### config.mk
export PLATFORM = ihp-sg13g2
export DESIGN_NAME = noc_flit_injector
export DESIGN_NICKNAME = d
export VERILOG_FILES = /design/src/rtl/noc_flit_injector.sv
export SDC_FILE = /design/constraint.sdc
export NUM_CORES = 1
export LEC_CHECK = 0
export ABC_AREA = 1
export BUFFER_PORTS_ARGS = -buffer_cell sg13g2_buf_4
export CORE_AREA = 24 24 184 187
export CTS_BUF_LIST = sg13g2_buf_8 sg13g2_buf_16
export CTS_CLUSTER_SIZE = 7
export DETAILED_ROUTE_END_ITERATION = 10
export DIE_AREA = 0 0 208 211
export GPL_ROUTABILITY_DRIVEN = 0
export PLACE_DENSITY = 0.88
export SYNTH_ARGS = -nofsm -noshare
export SYNTH_HDL_FRONTEND = slang
export SYNTH_SLANG_ARGS = --single-unit
### constraint.sdc
create_clock -name clk -period 1.2 [get_ports clk]
set_clock_uncertainty 0.15 [all_clocks]
set_input_delay 0 -clock clk [delete_from_list [all_inputs] [get_ports clk]]
set_output_delay 0 -clock clk [all_outputs]
set_load 0.01 [all_outputs]
### src/rtl/noc_flit_injector.sv
// noc_flit_injector
//   Network-interface transmitter at the source end of a mesh router input
//   port. Each accepted packet request (destination + body length) becomes one
//   head flit carrying the destination, followed by req_len body flits that
//   carry payload words. Flits are only sent while the downstream input buffer
//   has space, tracked by a credit counter.
//
// Ports
//   clk, rst_n                 clock (rising edge), asynchronous active-low reset
//   req_valid/req_ready        packet request handshake
//   req_dest_x/req_dest_y      destination coordinates for the head flit
//   req_len                    body flit count (0 = head-only packet)
//   pay_valid/pay_ready        payload word handshake
//   pay_data                   payload word for the next body flit
//   flit_valid                 one-cycle pulse per flit sent (registered)
//   flit_head/flit_tail        flit is first / last of its packet
//   flit_dest_x/flit_dest_y    destination, updated on head flits, else held
//   flit_data                  payload on body flits, 0 on head flits
//   credit_in                  downstream freed one buffer slot
//   credits                    current credit count
//   busy                       packet in progress
//   err_credit                 sticky: credit returned while counter was full
module noc_flit_injector #(
    parameter int COORD_W = 30,
    parameter int DATA_W  = 32,
    parameter int LEN_W   = 4,
    parameter int CREDITS = 4,
    parameter int CNT_W   = 3
) (
    input  logic               clk,
    input  logic               rst_n,
    input  logic               req_valid,
    output logic               req_ready,
    input  logic [COORD_W-1:0] req_dest_x,
    input  logic [COORD_W-1:0] req_dest_y,
    input  logic [LEN_W-1:0]   req_len,
    input  logic               pay_valid,
    output logic               pay_ready,
    input  logic [DATA_W-1:0]  pay_data,
    output logic               flit_valid,
    output logic               flit_head,
    output logic               flit_tail,
    output logic [COORD_W-1:0] flit_dest_x,
    output logic [COORD_W-1:0] flit_dest_y,
    output logic [DATA_W-1:0]  flit_data,
    input  logic               credit_in,
    output logic [CNT_W-1:0]   credits,
    output logic               busy,
    output logic               err_credit
);

    typedef enum logic [1:0] {
        S_IDLE = 2'd0,
        S_HEAD = 2'd1,
        S_BODY = 2'd2
    } state_t;

    localparam logic [CNT_W-1:0] CREDITS_MAX = CNT_W'(CREDITS);

    state_t               r_state;
    state_t               w_next_state;

    logic [COORD_W-1:0]   r_dest_x;
    logic [COORD_W-1:0]   r_dest_y;
    // Holds req_len while in HEAD, then counts remaining body flits in BODY.
    logic [LEN_W-1:0]     r_remaining;

    logic [CNT_W-1:0]     r_credits;
    logic                 r_err_credit;

    logic                 r_flit_valid;
    logic                 r_flit_head;
    logic                 r_flit_tail;
    logic [COORD_W-1:0]   r_flit_dest_x;
    logic [COORD_W-1:0]   r_flit_dest_y;
    logic [DATA_W-1:0]    r_flit_data;

    logic                 w_have_credit;
    logic                 w_accept;
    logic                 w_send;
    logic                 w_send_head;
    logic                 w_send_tail;

    // Credit availability is judged on the registered count only, so a
    // credit returned this cycle cannot enable a send from zero.
    assign w_have_credit = (r_credits != '0);

    always_ff @(posedge clk or negedge rst_n) begin
        if (!rst_n) begin
            r_state <= S_IDLE;
        end else begin
            r_state <= w_next_state;
        end
    end

    always_comb begin
        w_next_state = r_state;
        req_ready    = 1'b0;
        pay_ready    = 1'b0;
        w_accept     = 1'b0;
        w_send       = 1'b0;
        w_send_head  = 1'b0;
        w_send_tail  = 1'b0;
        case (r_state)
            S_IDLE: begin
                req_ready = 1'b1;
                if (req_valid) begin
                    w_accept     = 1'b1;
                    w_next_state = S_HEAD;
                end
            end
            S_HEAD: begin
                if (w_have_credit) begin
                    w_send       = 1'b1;
                    w_send_head  = 1'b1;
                    w_send_tail  = (r_remaining == '0);
                    w_next_state = (r_remaining == '0) ? S_IDLE : S_BODY;
                end
            end
            S_BODY: begin
                pay_ready = w_have_credit;
                if (pay_valid && w_have_credit) begin
                    w_send      = 1'b1;
                    w_send_tail = (r_remaining == LEN_W'(1));
                    if (r_remaining == LEN_W'(1)) begin
                        w_next_state = S_IDLE;
                    end
                end
            end
            default: begin
                w_next_state = S_IDLE;
            end
        endcase
    end

    // Latched request and body countdown.
    always_ff @(posedge clk or negedge rst_n) begin
        if (!rst_n) begin
            r_dest_x    <= '0;
            r_dest_y    <= '0;
            r_remaining <= '0;
        end else if (w_accept) begin
            r_dest_x    <= req_dest_x;
            r_dest_y    <= req_dest_y;
            r_remaining <= req_len;
        end else if (w_send && !w_send_head) begin
            r_remaining <= r_remaining - LEN_W'(1);
        end
    end

    // Credit counter: send and return in the same cycle cancel out; a return
    // into a full counter is a protocol error and is flagged, not counted.
    always_ff @(posedge clk or negedge rst_n) begin
        if (!rst_n) begin
            r_credits    <= CREDITS_MAX;
            r_err_credit <= 1'b0;
        end else begin
            if (w_send && !credit_in) begin
                r_credits <= r_credits - CNT_W'(1);
            end else if (!w_send && credit_in) begin
                if (r_credits == CREDITS_MAX) begin
                    r_err_credit <= 1'b1;
                end else begin
                    r_credits <= r_credits + CNT_W'(1);
                end
            end
        end
    end

    // Registered flit outputs; fields other than flit_valid hold between flits.
    always_ff @(posedge clk or negedge rst_n) begin
        if (!rst_n) begin
            r_flit_valid  <= 1'b0;
            r_flit_head   <= 1'b0;
            r_flit_tail   <= 1'b0;
            r_flit_dest_x <= '0;
            r_flit_dest_y <= '0;
            r_flit_data   <= '0;
        end else begin
            r_flit_valid <= w_send;
            if (w_send) begin
                r_flit_head <= w_send_head;
                r_flit_tail <= w_send_tail;
                r_flit_data <= w_send_head ? '0 : pay_data;
                if (w_send_head) begin
                    r_flit_dest_x <= r_dest_x;
                    r_flit_dest_y <= r_dest_y;
                end
            end
        end
    end

    assign flit_valid  = r_flit_valid;
    assign flit_head   = r_flit_head;
    assign flit_tail   = r_flit_tail;
    assign flit_dest_x = r_flit_dest_x;
    assign flit_dest_y = r_flit_dest_y;
    assign flit_data   = r_flit_data;
    assign credits     = r_credits;
    assign err_credit  = r_err_credit;
    assign busy        = (r_state != S_IDLE);

endmodule

==> results of run 1 <==
## what timing repair did
action / CTS / global route
gates resized for setup: 10 / 35
hold endpoints to repair: 129 / 0
hold buffers: 101 / 0
pin swaps: 7 / 4
setup endpoints to repair: 56 / 125
setup buffers: 5 / 8
## synthesized netlist by cell type
| cell | number |
|---|---|
| buf_8 | 2 |
| buf_2 | 16 |
| a21o_1 | 1 |
| nor2_1 | 13 |
| a22oi_1 | 2 |
| xnor2_1 | 1 |
| mux2_1 | 108 |
| buf_4 | 3 |
| inv_2 | 1 |
| nor2_2 | 2 |
| nor3_1 | 3 |
| nand2_2 | 7 |
| inv_1 | 52 |
| buf_1 | 3 |
| nand3_1 | 11 |
| xor2_1 | 1 |
| or2_1 | 2 |
| nand2_1 | 50 |
| nor2b_1 | 1 |
| o21ai_1 | 43 |
| nand2b_1 | 1 |
| nand4_1 | 2 |
| a21oi_1 | 10 |
| dfrbpq_1 | 165 |
## worst max path at each step
stage | depth (start not counted) | slack (ps) | startpoint | endpoint
after detailed placement | 7 | -130 | r_state[1] | flit_data[8]
after CTS | 8 | -3 | credits[1] | flit_data[8]
after global placement | 6 | -20 | credits[0] | flit_dest_x[13]
after global routing | 9 | -100 | credits[1] | credits[1]
after floorplan | 7 | 4 | credits[0] | flit_dest_x[19]
final | 8 | -50 | credits[1] | flit_data[0]
## stage by stage
step	instances	hold slack (ps)	TNS (ps)	cell area [um2]
2_1_floorplan	500	-53.0	0	11900
3_5_place_dp	753	16.5	-3400	15300
6_report	920	23.2	-225	18900
3_3_place_gp	753	13.8	-154	15300
4_1_cts	913	0.858	-3.42	18500
5_1_grt	920	6.73	-1520	18900
## placed cells by master (no fill, tap or decap), types with 3 or more instances in the layout
master,Yosys,layout
buf_4,3,206
dfrbpq_1,165,162
mux2_1,108,108
dlygate4sd3_1,0,101
inv_1,52,55
buf_8,2,49
buf_1,3,48
nand2_1,50,46
o21ai_1,43,43
buf_16,0,20
buf_2,16,15
nor2_1,13,12
nand2_2,7,11
nand3_1,11,11
a21oi_1,10,10
nor2_2,2,3
dfrbpq_2,0,3
## cell families after synthesis
group / after synthesis
AND/OR/NAND/NOR: 92
multiplexers: 108
XOR/XNOR: 2
flip-flops: 165
AO/OA/AOI/OAI: 56
buffers and inverters: 77
## power breakdown
| group | switching [W] | internal [W] | total [W] |
|---|---|---|---|
| clock | 0.00183 | 0.00396 | 0.00579 |
| sequential | 0.00109 | 0.0112 | 0.0123 |
| combinational | 0.00290 | 0.00437 | 0.00727 |
| total | 0.00582 | 0.0196 | 0.0254 |
## flip-flops by register name, summed over array words and instances (netlist names)
name         count
flit_valid       1
err_credit       1
credits          3
r_dest_y        30
r_dest_x        30
r_state          2
flit_head        1
flit_tail        1
flit_dest_y     30
flit_data       32
r_remaining      4
flit_dest_x     30
## routing by layer
layer / vias up / part of all wire [%]
Metal5: - / 0.060
Metal4: 3 / 4.4
Metal3: 184 / 38
Metal2: 2612 / 58
Metal1: 2644 / -
## worst reg2reg max path, stage delays in order (launching register included)
cell and delay, ps:
dfrbpq_2 180, nor2_2 70, nand2_2 80, nand3_1 60, buf_4 120, nand2_2 110, buf_8 120, buf_8 80
o21ai_1 140
## final cells by class
type	count	area, um2
flip-flops and latches	165	8090
fillers	864	6500
repair buffers	390	5680
multi-input cells	258	3270
clock buffers	49	1500
inverters	53	298
clock inverters	5	27.2
==> summary.txt, run 1 <==
Run status
  • Status: finished with violations
  • Violated checks: max-fanout violations, negative setup slack

Critical path
  • Critical Path AT: 1320 ps
  • CP cell instances: nor2_2 > nand2_2 > nand3_1 > buf_4 > nand2_2 > buf_8 > buf_8 > o21ai_1
  • CP top delay family: buffers and inverters
  • WP buf/inv: 3
  • Slowest stage delay, CP: between 150 and 200 ps
  • Crit path max fanout: 8
  • WP data required: between 1000 and 1500 ps
  • Worst Reg-to-Reg Cells: 8
  • Worst flop-to-flop path startpoint: credits[1]
  • Reg2Reg Capture Point: flit_data[0]
  • Max stage delay cell, worst path: dfrbpq_2
  • FF-to-FF setup slack: -50 ps
  • CP Capture Type: flop
  • Critical path class: reg2reg
  • Crit path launch type: flop

GRT
  • GRT Max-Usage Layer: Metal2
  • First-pass GRT wire length: around 46 mm
  • Grt total ovfl: 0
  • Metal4 GRT Util: less than 1%
  • GRT Overall Usage: about a tenth
  • GR Util Metal3: 12.9%
  • Metal2 Track Usage GR: around 26%
  • Largest net degree at the start of global routing: 17
  • Number of global-route vias before repair: about 5800
  • Initial antenna violation count: 0

Floorplanning
  • # IOs: slightly above 200
  • Starting Density: 46.8%
  • Die Area: 43900 um2
  • # Taps: 0
  • Row cnt: 42
  • Core area: about 25000 um2
  • Die W: 208 um
  • Die Y: roughly 210 um

Timing
  • Final Hold Vio Count: 0
  • Tmin final: 1250 ps
  • FMAX: ~800 MHz
  • Slew Limit Headroom: 90.0%
  • Worst setup margin: -54.8 ps
  • Max-fanout violation count: 1
  • Period utilization: 105%
  • Final setup fails: 10
  • Worst Tran Pin Value: 251 ps
  • RSZ-0062 raised after global routing: yes
  • Max Transition Viols Final: 0

Clocking
  • Clock sink count: between 150 and 200
  • H-tree depth: 5
  • Max Root-Sink Buffers: 3
  • CTS Buf Count: 49
  • CTS tree: done
  • Latest clock arrival within the worst-skew pair: 370 ps
  • Root Driver: buf_8
  • Clk slew on worst S/H paths: 30 ps

Logic synthesis
  • Synthesized area per cell: 23.8 um2
  • Post-Syn Area: 11900 um2
  • Post-synthesis compound-gate area fraction: 4.34%
  • Xor/xnor share of the synthesized area: less than 1%
  • Synth top area share: about two thirds
  • Mux share of post-synthesis cell area: 16.5%
  • Synth area leaders: dfrbpq_1 (68%), mux2_1 (17%), o21ai_1 (3.3%)
  • Simple logic cell fraction of the synthesized area: roughly 6.2%
  • Cells after synthesis: 500
  • #FFs+latches synth: between 150 and 200
  • Sequential area share after synthesis: between 60% and 70%
  • Largest area contributor in the netlist: dfrbpq_1
  • YS warnings: 1
  • Post-Syn Nets: around 600
  • Largest family of logic cells by synthesized area: multiplexers
  • Number of library cell types mapped by synthesis: 24

Worst hold path
  • Min-Delay Endpoint: flit_data[30]
  • Worst hold path class: in2reg
  • Hold Path Origin: pay_data[30]
  • Hold path depth: 4

Detailed routing
  • Initial drt markers: between 200 and 300
  • DRC errors left: 0
  • Total wire length: 31.5 mm
  • Router iterations before antenna repair: 4
  • Via count: 5443
  • Post-route ant nets: 0
  • Routed wire per std cell: 34.2 um
  • Routed length on Metal3: around 12 mm
  • Metal2 wire length: about 18 mm
  • Metal4 WL post-DR: roughly 1.4 mm
  • Via/cell ratio: 5.92

Cells and area
  • Final net count: around 1000
  • Ratio of cells with drive above 1 in the final layout: 33.9%
  • Syn-to-layout area delta: 58.9%
  • Layout Utilization: ~74%
  • # diodes: 0

Pwr
  • Pleak: ~640 nW
  • Final Power: between 0.02 and 0.03 W
  • PwrDens: 1350 nW/um2
  • Peak VDD IR: slightly above 20 mV

Run
  • Max Cap Viol: 0

Placed design
  • Post-place setup slack: -127 ps
  • Buffers on Ports: 202
  • HPWL after DPL: roughly 21 mm
No activity file was read; power rests on OpenSTA's default activity.
==> inputs of run 2 (changes only) <==
Settings changed: TNS_END_PERCENT set to 50.
==> run 2 against run 1 <==
The run still ends with max-fanout violations, negative setup slack unresolved. Cell area about the same. Critical path type unchanged. Largest power group unchanged. Register-to-register slack about the same. First-iteration DRC count increased by 2.7%. Global-route usage unchanged.
==> summary.txt, run 2 (synthesis results as in run 1) <==
Pwr
  • PwrDens: 1340 nW/um2
  • Peak VDD IR: slightly above 20 mV
  • Pleak: ~640 nW
  • Final Power: around 0.025 W

GRT
  • Number of global-route vias before repair: between 5000 and 6000
  • First-pass GRT wire length: between 40 and 50 mm
  • Initial antenna violation count: 0
  • Grt total ovfl: 0
  • GRT Overall Usage: 9.45%
  • Largest net degree at the start of global routing: 17

Critical path
  • CP Capture Type: flop
  • CP top delay family: simple AND/OR/NAND/NOR gates
  • WP buf/inv: 3
  • Worst Reg-to-Reg Cells: 9
  • Max stage delay cell, worst path: dfrbpq_2
  • WP data required: roughly 1300 ps
  • CP cell instances: nor2_2 > nand2_2 > buf_1 > nand2_2 > buf_8 > nand4_1 > buf_1 > nand3_1 > nand3_1
  • Slowest stage delay, CP: around 180 ps
  • Critical path class: reg2reg
  • Critical Path AT: roughly 1300 ps
  • Crit path launch type: flop
  • Worst flop-to-flop path startpoint: credits[1]
  • Reg2Reg Capture Point: credits[1]
  • Crit path max fanout: 3
  • FF-to-FF setup slack: -50 ps

Placed design
  • HPWL after DPL: 21.1 mm
  • Buffers on Ports: 202
  • Cell Count Post-Placement: between 700 and 800
  • Post-place setup slack: -127 ps

Clocking
  • Clock sink count: 165
  • Root Driver: buf_8
  • CTS Buf Count: 49
  • Clk slew on worst S/H paths: 20 ps
  • Latest clock arrival within the worst-skew pair: between 300 and 400 ps
  • CTS tree: done
  • Max Root-Sink Buffers: 3
  • H-tree depth: 5

Detailed routing
  • DRC errors left: 0
  • Via/cell ratio: between 5 and 6
  • Router iterations before antenna repair: 4
  • Post-route ant nets: 0
  • Initial drt markers: about 310
  • Routed wire per std cell: 34.2 um
  • Total wire length: 31.5 mm
  • Via count: between 5000 and 6000

Worst hold path
  • Hold path depth: 4
  • Hold Path Origin: pay_data[30]
  • Min-Delay Endpoint: flit_data[30]
  • Worst hold path class: in2reg

Floorplanning
  • Die Area: 43900 um2
  • Starting Density: between 40% and 50%
  • Die W: between 200 and 250 um
  • # IOs: approximately 200
  • # Taps: 0
  • Row cnt: 42
  • Die Y: about 210 um
  • Core area: around 25000 um2

Run status
  • Status: finished with violations
  • Violated checks: max-fanout violations, negative setup slack

Timing
  • Worst Tran Pin Value: between 200 and 250 ps
  • Final setup fails: 8
  • Max-fanout violation count: 1
  • Final Hold Vio Count: 0
  • RSZ-0062 raised after global routing: yes
  • Max Transition Viols Final: 0
  • Slew Limit Headroom: 90.1%
  • Tmin final: about 1300 ps
  • FMAX: about 800 MHz
  • Worst setup margin: -54.4 ps
  • Period utilization: 105%

Cells and area
  • Highest-count cells in the layout ignoring fill and taps: buf_4 (208), dfrbpq_1 (162), mux2_1 (108)
  • # diodes: 0
  • Final net count: 1019
  • Max reg flops: 32
  • Ratio of cells with drive above 1 in the final layout: between 30% and 40%
  • Layout Cells excl Fill: between 900 and 1000
  • Syn-to-layout area delta: 58.8%
  • Layout Utilization: 74.3%
  • Fillers: roughly 870
  • Commonest non-fill, non-tap cell in the layout: buf_4

Run
  • Max Cap Viol: 0
run 2: per-stage QoR:
step                hold slack, ps  area [um2]  setup TNS (ps)
finish                        20.7       18900            -211
global route                  6.73       18900           -1790
CTS                          0.858       18500           -10.9
detailed placement            16.5       15300           -3400
global placement              13.8       15300            -154
floorplan                    -53.0       11900               0
run 2: what timing repair did:
action | in CTS | in global routing
hold buffers | 101 | 0
pin swaps | 7 | 4
setup endpoints to repair | 56 | 131
setup buffers | 5 | 9
resized for setup | 8 | 34
endpoints found under the hold margin | 129 | 0
run 2: worst reg2reg max path, stage by stage (launching register included):
cell and delay [ps]:
dfrbpq_2 180, nor2_2 70, nand2_2 80, buf_1 90
nand2_2 70, buf_8 90, nand4_1 150, buf_1 110
nand3_1 50, nand3_1 80
run 2: layer usage:
layer / vias to the layer above / wire [um] / track usage (%)
Metal3: 191 / 12000 / 12.9
Metal1: 2647 / - / -
Metal2: 2576 / 17900 / 25.8
Metal4: 6 / 1560 / 0.514
Metal5: - / 87 / 0
run 2: worst max path at each step:
stage,startpoint,endpoint,slack (ps),depth (start not counted)
2_1_floorplan,credits[0],flit_dest_x[19],4,7
3_3_place_gp,credits[0],flit_dest_x[13],-20,6
3_5_place_dp,r_state[1],flit_data[8],-130,7
4_1_cts,credits[1],flit_dest_x[26],-5,6
5_1_grt,credits[1],credits[1],-100,9
6_report,credits[1],credits[1],-50,9
run 2: final cells by class:
type                    instances  area (um2)  area share [%]
inverters                      53         298            1.58
flip-flops and latches        165        8090            42.9
multi-input cells             258        3270            17.3
repair buffers                391        5670            30.1
clock buffers                  49        1500            7.98
clock inverters                 5        27.2           0.144
run 2: report_power, final:
group | internal (W) | switching, W
Combinational | 0.00435 | 0.00288
Clock | 0.00396 | 0.00182
Sequential | 0.0112 | 0.00109
Total | 0.0196 | 0.00579
